File: src/rtl/multi_phase_traffic_controller.sv
// Multi-approach intersection controller.
// Approaches with a car waiting are served round-robin. A lone requester can
// have its green extended a bounded number of times. A latched pedestrian
// request inserts an all-red walk phase. Every output is registered and
// changes on the same clock edge as the state.
module multi_phase_traffic_controller #(
  parameter int NUM_DIR  = 4,
  parameter int TW       = 5,
  parameter int GREEN_T  = 8,
  parameter int EXT_T    = 4,
  parameter int MAX_EXT  = 2,
  parameter int YELLOW_T = 3,
  parameter int ALLRED_T = 2,
  parameter int PED_T    = 12
) (
  input  logic                         clk,
  input  logic                         rst,
  input  logic [NUM_DIR-1:0]           car,
  input  logic                         ped_req,
  output logic [3*NUM_DIR-1:0]         light,
  output logic                         ped_walk,
  output logic [$clog2(NUM_DIR)-1:0]   phase,
  output logic [2:0]                   state,
  output logic [TW-1:0]                timer_out
);

  localparam int PW = $clog2(NUM_DIR);
  localparam int EW = $clog2(MAX_EXT + 2);

  typedef enum logic [2:0] {
    IDLE    = 3'd0,
    GREEN   = 3'd1,
    YELLOW  = 3'd2,
    ALL_RED = 3'd3,
    PED     = 3'd4
  } state_t;

  state_t             st, st_nx;
  logic [PW-1:0]      phase_nx, sel, idx;
  logic [TW-1:0]      timer_nx;
  logic [EW-1:0]      ext_cnt, ext_nx;
  logic               ped_latch, latch_nx, ped_pend;
  logic               found, other_car, dispatch;
  logic [NUM_DIR-1:0] phase_mask;
  logic [3*NUM_DIR-1:0] light_nx;

  assign state    = st;
  assign ped_pend = ped_latch | ped_req;

  // Round-robin pick: scan phase+1 .. phase+NUM_DIR, so the current phase comes last
  always_comb begin
    sel   = phase;
    found = 1'b0;
    idx   = '0;
    for (int unsigned k = 1; k <= NUM_DIR; k++) begin
      idx = PW'((32'(phase) + k) % NUM_DIR);
      if (!found && car[idx]) begin
        sel   = idx;
        found = 1'b1;
      end
    end
  end

  // Detect cars waiting on any approach other than the one currently served
  always_comb begin
    phase_mask = '0;
    for (int unsigned i = 0; i < NUM_DIR; i++) begin
      if (PW'(i) == phase) phase_mask[i] = 1'b1;
    end
    other_car = |(car & ~phase_mask);
  end

  // Next-state, timer and extension logic
  always_comb begin
    st_nx    = st;
    phase_nx = phase;
    timer_nx = timer_out;
    ext_nx   = ext_cnt;
    dispatch = 1'b0;
    case (st)
      IDLE: dispatch = 1'b1;
      GREEN: begin
        if (timer_out == '0) begin
          if (car[phase] && !other_car && !ped_pend && (ext_cnt < EW'(MAX_EXT))) begin
            timer_nx = TW'(EXT_T - 1);
            ext_nx   = ext_cnt + EW'(1);
          end else begin
            st_nx    = YELLOW;
            timer_nx = TW'(YELLOW_T - 1);
          end
        end else begin
          timer_nx = timer_out - TW'(1);
        end
      end
      YELLOW: begin
        if (timer_out == '0) begin
          st_nx    = ALL_RED;
          timer_nx = TW'(ALLRED_T - 1);
        end else begin
          timer_nx = timer_out - TW'(1);
        end
      end
      ALL_RED: begin
        if (timer_out == '0) dispatch = 1'b1;
        else                 timer_nx = timer_out - TW'(1);
      end
      PED: begin
        if (timer_out == '0) begin
          st_nx    = ALL_RED;
          timer_nx = TW'(ALLRED_T - 1);
        end else begin
          timer_nx = timer_out - TW'(1);
        end
      end
      default: begin
        st_nx    = IDLE;
        timer_nx = '0;
      end
    endcase

    // IDLE and the end of ALL_RED share one decision: pedestrian first, then cars
    if (dispatch) begin
      if (ped_pend) begin
        st_nx    = PED;
        timer_nx = TW'(PED_T - 1);
      end else if (|car) begin
        st_nx    = GREEN;
        phase_nx = sel;
        timer_nx = TW'(GREEN_T - 1);
        ext_nx   = '0;
      end else begin
        st_nx    = IDLE;
        timer_nx = '0;
      end
    end
  end

  // Pedestrian latch: cleared on PED entry, set by any request outside PED
  always_comb begin
    latch_nx = ped_latch;
    if (st_nx == PED && st != PED) latch_nx = 1'b0;
    else if (st != PED && ped_req) latch_nx = 1'b1;
  end

  // Lamp pattern for the state being entered
  always_comb begin
    light_nx = {NUM_DIR{3'b001}};
    for (int unsigned i = 0; i < NUM_DIR; i++) begin
      if (PW'(i) == phase_nx) begin
        if (st_nx == GREEN)       light_nx[3*i +: 3] = 3'b100;
        else if (st_nx == YELLOW) light_nx[3*i +: 3] = 3'b010;
      end
    end
  end

  // State and registered outputs
  always_ff @(posedge clk or posedge rst) begin
    if (rst) begin
      st        <= IDLE;
      phase     <= PW'(NUM_DIR - 1);
      timer_out <= '0;
      ext_cnt   <= '0;
      ped_latch <= 1'b0;
      light     <= {NUM_DIR{3'b001}};
      ped_walk  <= 1'b0;
    end else begin
      st        <= st_nx;
      phase     <= phase_nx;
      timer_out <= timer_nx;
      ext_cnt   <= ext_nx;
      ped_latch <= latch_nx;
      light     <= light_nx;
      ped_walk  <= (st_nx == PED);
    end
  end

endmodule
File: config.mk
export PLATFORM = ihp-sg13g2
export DESIGN_NAME = multi_phase_traffic_controller
export DESIGN_NICKNAME = d
export VERILOG_FILES = /design/src/rtl/multi_phase_traffic_controller.sv
export SDC_FILE = /design/constraint.sdc
export NUM_CORES = 1
export LEC_CHECK = 0
export ABC_CLOCK_PERIOD_IN_PS = 2600
export BUFFER_PORTS_ARGS = -buffer_cell sg13g2_buf_2
export CORE_AREA = 20 20 143 122
export CTS_CLUSTER_DIAMETER = 50
export CTS_CLUSTER_SIZE = 7
export DETAILED_ROUTE_END_ITERATION = 10
export DIE_AREA = 0 0 163 142
export SLEW_MARGIN = 20
export SYNTH_ARGS = -nofsm -noshare
export SYNTH_HDL_FRONTEND = slang
export SYNTH_SLANG_ARGS = --single-unit
File: constraint.sdc
create_clock -name clk -period 2.6 [get_ports clk]
set_input_delay 0.26 -clock clk [delete_from_list [all_inputs] [get_ports clk]]
set_output_delay 0.26 -clock clk [all_outputs]
set_load 0.05 [all_outputs]
# == After elaboration in Yosys (flattened, before gate mapping) ==
# Index checks and enable logic that the tools add are counted.
# op_classes
bitwise,3
mux,55
reduce_logical,23
addsub,6
n_eq_ne,16
n_lt_le_gt_ge,6
# ops
operator,count
$mux 3,11
$mux 2,14
$mux 5,4
$pmux 5 s4,1
$mux 1,17
$lt 2x3->1 const B,5
$bmux 1 s2,5
$eq 3x2->1 const B,3
$pmux 3 s3,1
$eq 2x2->1 const A,4
$logic_and 1x1->1,8
$reduce_or 4->1,2
$add 2x1->2 const B,3
$eq 3x1->1 const B,2
$eq 3x3->1 const B,2
$ne 3x3->1 const B,2
$logic_not 1->1,5
$logic_not 5->1,1
$sub 5x1->5 const B,1
$add 2x2->2 const B,2
$and 4x4->4,1
$eq 1x2->1 const A,2
$logic_not 2->1,2
$mux 4,1
9 further kinds,10
# word_totals
elab_cells,116
regBits,26
output_inout_bits,23

# == Logic depth before layout (Yosys ltp) ==
# Gate-level depths: netlist of run 1.
# depth
ltp_word,18
mapped_depth,9

# == Worst setup path after synthesis of run 1 ==
# Ideal clock, no wire load.
# synth_path
path_type,register -> register
start,register timer_out[0]
end,register light[10]
path_stages_with_launch,10
slack_ns,0.969
n_path_buf,2
arrival_time_ns,1.503
setup_ns,0.128
required_time_ns,2.472
cell_sequence,dfrbpq_1 buf_8 or4_1 buf_4 nor4_2 o21ai_1 nor4_2 xnor2_1 inv_4 nor3_2
# synth_between
elab_chain_cells,8
elab_cells_between_ends,14
# synth_rtl
item,line,text
start: declaration,24,output logic [TW-1:0] timer_out
start signal: assignment,169,timer_out <= timer_nx;
$logic_not 5->1 (*),-,
$mux 3 (tied with other cells),"96, 108",
$pmux 3 s3 / $pmux 1 s2 (equally long branches),80,case (st)
$mux 3,122,if (dispatch) begin
$eq 3x2->1,151,else if (st_nx == YELLOW) light_nx[3*i +: 3] = 3'b010;
$mux 2,151,
$mux 3,150,if (st_nx == GREEN) light_nx[3*i +: 3] = 3'b100;
$mux 3 (*),149,if (PW'(i) == phase_nx) begin
via light_nx[10],45,logic [3*NUM_DIR-1:0] light_nx;
end signal: assignment,164,light <= {NUM_DIR{3'b001}};
end signal: assignment,172,light <= light_nx;
end: declaration,20,"output logic [3*NUM_DIR-1:0] light,"
# The timed path passes the listed nets; every way through them passes the cells marked *.
# A chain may end at the register's enable or synchronous reset.

# == Worst setup path after layout of run 1 ==
# layout_path
start,register timer_out[2]
end,register light[10]
# Same word-level chain as after synthesis.

==> results of run 1 <==
area by class of cell:
| cell class | instances | share of cell area |
|---|---|---|
| clock inverters | 3 | 0.00513 |
| inverters | 16 | 0.0313 |
| multi-input cells | 145 | 0.442 |
| flip-flops and latches | 25 | 0.385 |
| clock buffers | 5 | 0.0228 |
| repair buffers | 43 | 0.115 |
cell usage after synthesis (2+ instances only):
cell type	n
sg13g2_a21o_1	3
sg13g2_a21oi_1	12
sg13g2_a221oi_1	6
sg13g2_a22oi_1	3
sg13g2_and2_1	5
sg13g2_buf_1	7
sg13g2_dfrbpq_1	25
sg13g2_inv_1	13
sg13g2_inv_4	2
sg13g2_mux2_1	2
sg13g2_nand2_1	13
sg13g2_nand2b_1	8
sg13g2_nand3_1	9
sg13g2_nand3b_1	4
sg13g2_nand4_1	2
sg13g2_nor2_1	30
sg13g2_nor2b_1	4
sg13g2_nor3_1	4
sg13g2_nor4_1	7
sg13g2_nor4_2	2
sg13g2_o21ai_1	19
sg13g2_or2_1	3
sg13g2_xnor2_1	4
per-layer routing:
metal	GRT usage	vias up	routed length (um)
Metal1	-	773	-
Metal2	0.0807	675	2770
Metal3	0.0672	28	3110
Metal4	0	2	125
Metal5	0	-	20
layout by cell type, fill, tap and decap left out:
cell / instances
sg13g2_a21o_1: 3
sg13g2_a21oi_1: 12
sg13g2_a221oi_1: 6
sg13g2_a22oi_1: 3
sg13g2_and2_1: 5
sg13g2_and3_1: 1
sg13g2_buf_1: 14
sg13g2_buf_2: 29
sg13g2_buf_4: 5
sg13g2_dfrbpq_1: 25
sg13g2_inv_1: 16
sg13g2_inv_2: 1
sg13g2_inv_4: 2
sg13g2_mux2_1: 2
sg13g2_nand2_1: 13
sg13g2_nand2b_1: 8
sg13g2_nand3_1: 9
sg13g2_nand3b_1: 4
sg13g2_nand4_1: 2
sg13g2_nor2_1: 30
sg13g2_nor2_2: 1
sg13g2_nor2b_1: 4
sg13g2_nor3_1: 4
sg13g2_nor3_2: 1
sg13g2_nor4_1: 7
sg13g2_nor4_2: 2
sg13g2_o21ai_1: 19
sg13g2_or2_1: 3
sg13g2_or4_1: 1
sg13g2_xnor2_1: 4
sg13g2_xor2_1: 1
worst max-delay path, delay by kind of cell (launching register included):
kind,cells,cell delay [ps]
flip-flops,1,230
buffers and inverters,1,100
AND/OR/NAND/NOR,4,700
XOR/XNOR,1,310
AO/OA/AOI/OAI,1,170
flip-flops by register name, indices dropped and copies added (netlist names):
signal and count:
phase 2, state 3, ext_cnt 2, light 12
timer_out 5, ped_latch 1
metrics by stage:
step / cells / utilization / instance area [sq um] / power (mW) / worst slack, ps
finish: 237 / 0.265 / 3180 / 1.78 / 957
global route: 237 / 0.265 / 3180 / 1.90 / 831
CTS: 237 / 0.265 / 3180 / 1.79 / 952
detailed placement: 229 / 0.257 / 3100 / 1.63 / 973
global placement: 229 / 0.257 / 3100 / 1.62 / 1020
floorplan: 196 / - / 2830 / 1.41 / 969
worst paths after layout:
kind                                   start          to  slack [ps]
worst max-delay path            timer_out[2]   light[10]         960
worst min-delay path              ext_cnt[1]  ext_cnt[1]         330
worst max register to register  timer_out[2]   light[10]         960
worst min register to register    ext_cnt[1]  ext_cnt[1]         330
max in group asynchronous                rst    phase[1]        1930
min in group asynchronous                rst    light[7]         360
kinds of logic after synthesis:
family                    count (synthesis)
AOI/OAI and AO/OA                        43
buffers and inverters                    26
xor gates and xnor gates                  5
muxes                                     2
DFF                                      25
and+or+nand+nor                          95
power by group through the flow:
stage	combinational [mW]	sequential (mW)	clock (mW)
3_3_place_gp	0.865	0.752	0
3_5_place_dp	0.870	0.755	0
5_1_grt	0.953	0.759	0.186
6_report	0.868	0.745	0.168
4_1_cts	0.875	0.748	0.171
2_1_floorplan	0.549	0.858	0
==> reports/results.txt, run 1 <==
Post-CTS setup repair buffer count: 0
Post-CTS resize count: 0
Worst Setup Path Type: register to register
Share of total power in combinational logic: 0.487
Area occupied by registers: 1220 sq um
Pwr dens: 559 nW/um^2
Total clock buffers created by CTS: 5
Die ar.: 23100 sq um
Post-synthesis register bit count: 25
Compound-gate portion of the synthesized area: 0.155
Layout cell share with drive strength beyond 1: 0.173
Xor and xnor area share after synthesis: 0.0257
Crit path top cell by count: sg13g2_nor4_2
Max-slew headroom at the worst pin: 0.769
Number of nets in the synthesized netlist: 203
Final routed wirelength across all metal layers: 6030 um
Synth Area per Inst: 14.4 sq um
Share of the cycle needed by the critical path after routing: 0.632
Final HPWL DP: 4760 um
Worst voltage drop across the vdd grid: 3.75 mV
RSZ-0062 raised after global routing: no
Multi-input logic area: 1410 sq um
Simple-gate portion of the synthesized area: 0.303
Net count, final: 243
Post-CTS Hold Fix Bufs: 0
Final worst clock skew: 12.5 ps
Clock tree from TritonCTS: done
P_int: 1.04 mW
Transition at the pin with the smallest max-transition slack: 580 ps
Reg2reg path depth: 7
Status: complete, no violations
Count of different cell masters after synthesis: 32
Slew Limit Fails: 0
Number of filler cells placed in the layout: 854
# Max-Cap Violations: 0
Tap cell instance count: 0
Synthesized instance count: 196
Number of iterations in the first detailed-routing pass: 4
Synthesized area: 2830 sq um
Switching share of power: 0.416
Portion of total power attributed to sequential cells: 0.418
First-pass GRT wire length: 9460 um
Sequential cell area fraction in the yosys report: 0.433
Data arrival time at the worst-slack endpoint: 1720 ps
Final hold slack: 325 ps
Maximum buffer depth of the clock tree: 2
Later-pin clock latency in the skew report: 210 ps
TNS Setup: 0 ps
Core Rows: 26
Number of sinks handled by clock tree synthesis: 25
Part of the power in the clock network: 0.094
Final count of negative-setup-slack endpoints: 0
Cell-by-cell listing of the critical path: or4_1 -> nor4_2 -> o21ai_1 -> nor4_2 -> xnor2_1 -> inv_4 -> nor3_2
Leak Pwr: 559 nW
DR WL/cell: 25.4 um
Cell type with the highest aggregate area in the netlist: sg13g2_dfrbpq_1
Cell depth of the worst min-delay path: 2
Warnings from Yosys: 1
Slowest stage delay, CP: 310 ps
Final number of hold-violating endpoints: 0
Share of synthesized area spent on multiplexers: 0.0128
Initial antenna violation count: 0
Type of the most critical hold path: register to register
Vertical die dimension: 142 um
Dominant combinational cell family by area after synthesis: simple AND/OR/NAND/NOR gates
Most used flip-flop cell after synthesis: sg13g2_dfrbpq_1
Starting density of the core: 0.235
Residual overflow from global routing: 0
Number of levels the H-tree was split into: 2
Number of max-fanout violations in the final report: 0
Pin count of the biggest net entering global routing: 9
Post-synth top area share: 0.433
Worst-path clk slew: 60 ps
Residual DRC count: 0
Kind of start point of the critical path: register
GRT Overall Usage: 0.0366
Number of vias per cell: 6.24
Maximum net fanout on the critical path: 7
Via count of the first global-routing pass: 1519
Root buf cell: sg13g2_buf_4
Port Buffers: 29
Ports: 30
CP max stage cell: sg13g2_xnor2_1
Die Width: 163 um
Ant diodes: 0
Net switching power figure: 0.741 mW
Std-Cell Core Area: 12000 sq um
Peak Freq: 609 MHz
Kind of end point of the critical path: register
Routability congestion estimate: 0.484
DRT iter0 DRCs: 107
Area delta synth->final: 12.6%
Period minus WS final: 1640 ps
Via count: 1478
Area contributors post-synth: sg13g2_dfrbpq_1, sg13g2_nor2_1, sg13g2_o21ai_1
Data required time at the worst endpoint: 2670 ps
Number of nets with antenna violations after routing: 0
(Power assumes the default switching activity.)
==> inputs of run 2 (changes only) <==
ABC_AREA = 1   (was unset)
ABC_CLOCK_PERIOD_IN_PS = 1720   (was 2600)
CORE_AREA = 20 20 135 116   (was 20 20 143 122)
DIE_AREA = 0 0 155 136   (was 0 0 163 142)
clock period = 1.72 ns   (was 2.6 ns; I/O delays follow)
==> reports/results.txt, run 2 <==
# Max-Cap Violations: 0
Std-Cell Core Area: 10400 sq um
Most used flip-flop cell after synthesis: sg13g2_dfrbpq_1
Final core area utilization: 0.274
Cell type with the highest aggregate area in the netlist: sg13g2_dfrbpq_1
Ports: 30
DRT iter0 DRCs: 45
Number of sinks handled by clock tree synthesis: 25
Worst setup path endpoint: light[6]
Starting density of the core: 0.239
Final worst setup slack: 241 ps
Residual overflow from global routing: 0
Final number of hold-violating endpoints: 0
Transition at the pin with the smallest max-transition slack: 222 ps
Flip-flop count of the largest register, all copies and words added: 12
Maximum buffer depth of the clock tree: 2
Data arrival time at the worst-slack endpoint: 1550 ps
Synth Area per Inst: 13.8 sq um
Total clock buffers created by CTS: 5
Worst Setup Path Type: register to register
Routability congestion estimate: 0.496
Clock tree from TritonCTS: done
Die ar.: 21100 sq um
Period minus WS final: 1480 ps
Peak Freq: 676 MHz
Via count: 1179
Most used standard cells in the synthesized netlist: sg13g2_nand2_1, sg13g2_inv_1, sg13g2_dfrbpq_1
Tot Pwr: 2.60 mW
Status: complete, no violations
GRT Overall Usage: 0.0310
Post-synth top area share: 0.492
Worst voltage drop across the vdd grid: 7.88 mV
Post-CTS setup repair buffer count: 0
Net count, final: 226
Die Width: 155 um
Number of iterations in the first detailed-routing pass: 4
Core Rows: 24
Type of the most critical hold path: input pin to register
Via count of the first global-routing pass: 1306
TNS Setup: 0 ps
Stages on the worst setup path: 9
Final worst clock skew: 6.82 ps
Number of max-fanout violations in the final report: 0
Crit path top cell by count: sg13g2_nand2_1
Slowest stage delay, CP: 230 ps
Number of vias per cell: 5.36
Register-to-register path setup slack: 240 ps
Pwr dens: 914 nW/um^2
Area delta synth->final: 14.4%
Number of levels the H-tree was split into: 2
Synthesized area: 2490 sq um
Worst-path clk slew: 50 ps
Post-synthesis register bit count: 25
CP Launch Point: timer_out[0]
Sequential cell area fraction in the yosys report: 0.492
Data required time at the worst endpoint: 1790 ps
Warnings from Yosys: 1
Post-route standard cell area excluding fillers: 2850 sq um
Initial antenna violation count: 0
Port Buffers: 29
Tap cell instance count: 0
Number of buffers and inverters on the critical path: 1
Final count of negative-setup-slack endpoints: 0
DR WL/cell: 21.1 um
CP delay by family, top: simple AND/OR/NAND/NOR gates
RSZ-0062 raised after global routing: no
Later-pin clock latency in the skew report: 190 ps
Max-slew headroom at the worst pin: 0.911
Maximum net fanout on the critical path: 6
First-pass GRT wire length: 7370 um
Slew Limit Fails: 0
Area after detailed placement: 2760 sq um
Post-CTS Hold Fix Bufs: 0
Synthesized instance count: 181
Count of different cell masters after synthesis: 22
Register with the most flip-flops: light
Final HPWL DP: 3750 um
Root buf cell: sg13g2_buf_4
Number of nets with antenna violations after routing: 0
Ant diodes: 0
CP max stage cell: sg13g2_dfrbpq_1
Share of the cycle needed by the critical path after routing: 0.860
Top library cells by usage in the layout, fill and taps aside: sg13g2_inv_1, sg13g2_nand2_1, sg13g2_buf_2, sg13g2_dfrbpq_1, sg13g2_nand3_1
Pin count of the biggest net entering global routing: 9
Pre-CTS worst setup slack: 270 ps
Leak Pwr: 475 nW
Reg2reg end: light[6]
Residual DRC count: 0
Vertical die dimension: 136 um
Post-CTS resize count: 0
Number of nets in the synthesized netlist: 188
Cell-by-cell listing of the critical path: nor3_2 -> nand3_1 -> inv_1 -> nand2_1 -> nand2_1 -> nand2_1 -> a21oi_1 -> nand3_1 -> nand2_1
Layout cell share with drive strength beyond 1: 0.227
Area contributors post-synth: sg13g2_dfrbpq_1, sg13g2_nand2_1, sg13g2_inv_1
Kind of end point of the critical path: register
Most common cell in the synthesized netlist: sg13g2_nand2_1
Reg2reg path depth: 9
Final routed wirelength across all metal layers: 4640 um
RR Startpoint: timer_out[0]
Kind of start point of the critical path: register
-- run 2: cell count changes in the layout (fill, tap and decap cells not counted), moves of 7 or more --
| cell | delta |
|---|---|
| sg13g2_buf_1 | -10 |
| sg13g2_inv_1 | +21 |
| sg13g2_nand2_1 | +24 |
| sg13g2_nand3_1 | +7 |
| sg13g2_nor2_1 | -19 |
| sg13g2_nor4_1 | -7 |
| sg13g2_o21ai_1 | -7 |
-- run 2: final cells by class --
cell class              instances  area (sq um)
fillers                       752          7560
flip-flops and latches         25          1220
multi-input cells             119          1050
repair buffers                 33           292
inverters                      35           192
clock buffers                   5          72.6
clock inverters                 3          16.3
-- run 2: worst min-delay path by stage --
stage          startpoint         to  slack, ps  cells past startpoint
2_1_floorplan   ped_latch  ped_latch        260                      2
3_3_place_gp    ped_latch  ped_latch        280                      2
3_5_place_dp    ped_latch  ped_latch        280                      2
4_1_cts           ped_req  ped_latch        180                      3
5_1_grt           ped_req  ped_latch        180                      3
6_report          ped_req  ped_latch        170                      3
-- run 2: stage by stage --
stage	hold slack, ps	std cells
final	174	220
after detailed placement	284	212
after CTS	175	220
after global routing	183	220
after floorplan	265	181
after global placement	278	212
-- run 2: routing by layer --
| layer | share of wire | global-route usage | wire length, um |
|---|---|---|---|
| Metal5 | 0 | 0 | 0 |
| Metal4 | 0.0032 | 0 | 15 |
| Metal3 | 0.50 | 0.0531 | 2320 |
| Metal2 | 0.50 | 0.0733 | 2300 |
-- run 2: tightest hold or removal path, cell delays in order --
cell and delay (ps):
sg13g2_buf_2 60, sg13g2_a21oi_1 70, sg13g2_nor2_1 30
-- run 2: kinds of logic after synthesis --
family | synth area share
AOI/OAI and AO/OA | 0.101
buffers and inverters | 0.0859
DFF | 0.492
and+or+nand+nor | 0.304
xor gates and xnor gates | 0.0175
-- run 2: where the power goes --
group | switching, mW | total, mW | internal (mW)
Combinational | 0.852 | 1.21 | 0.356
Clock | 0.123 | 0.236 | 0.113
Sequential | 0.0993 | 1.16 | 1.06
Total | 1.07 | 2.60 | 1.53
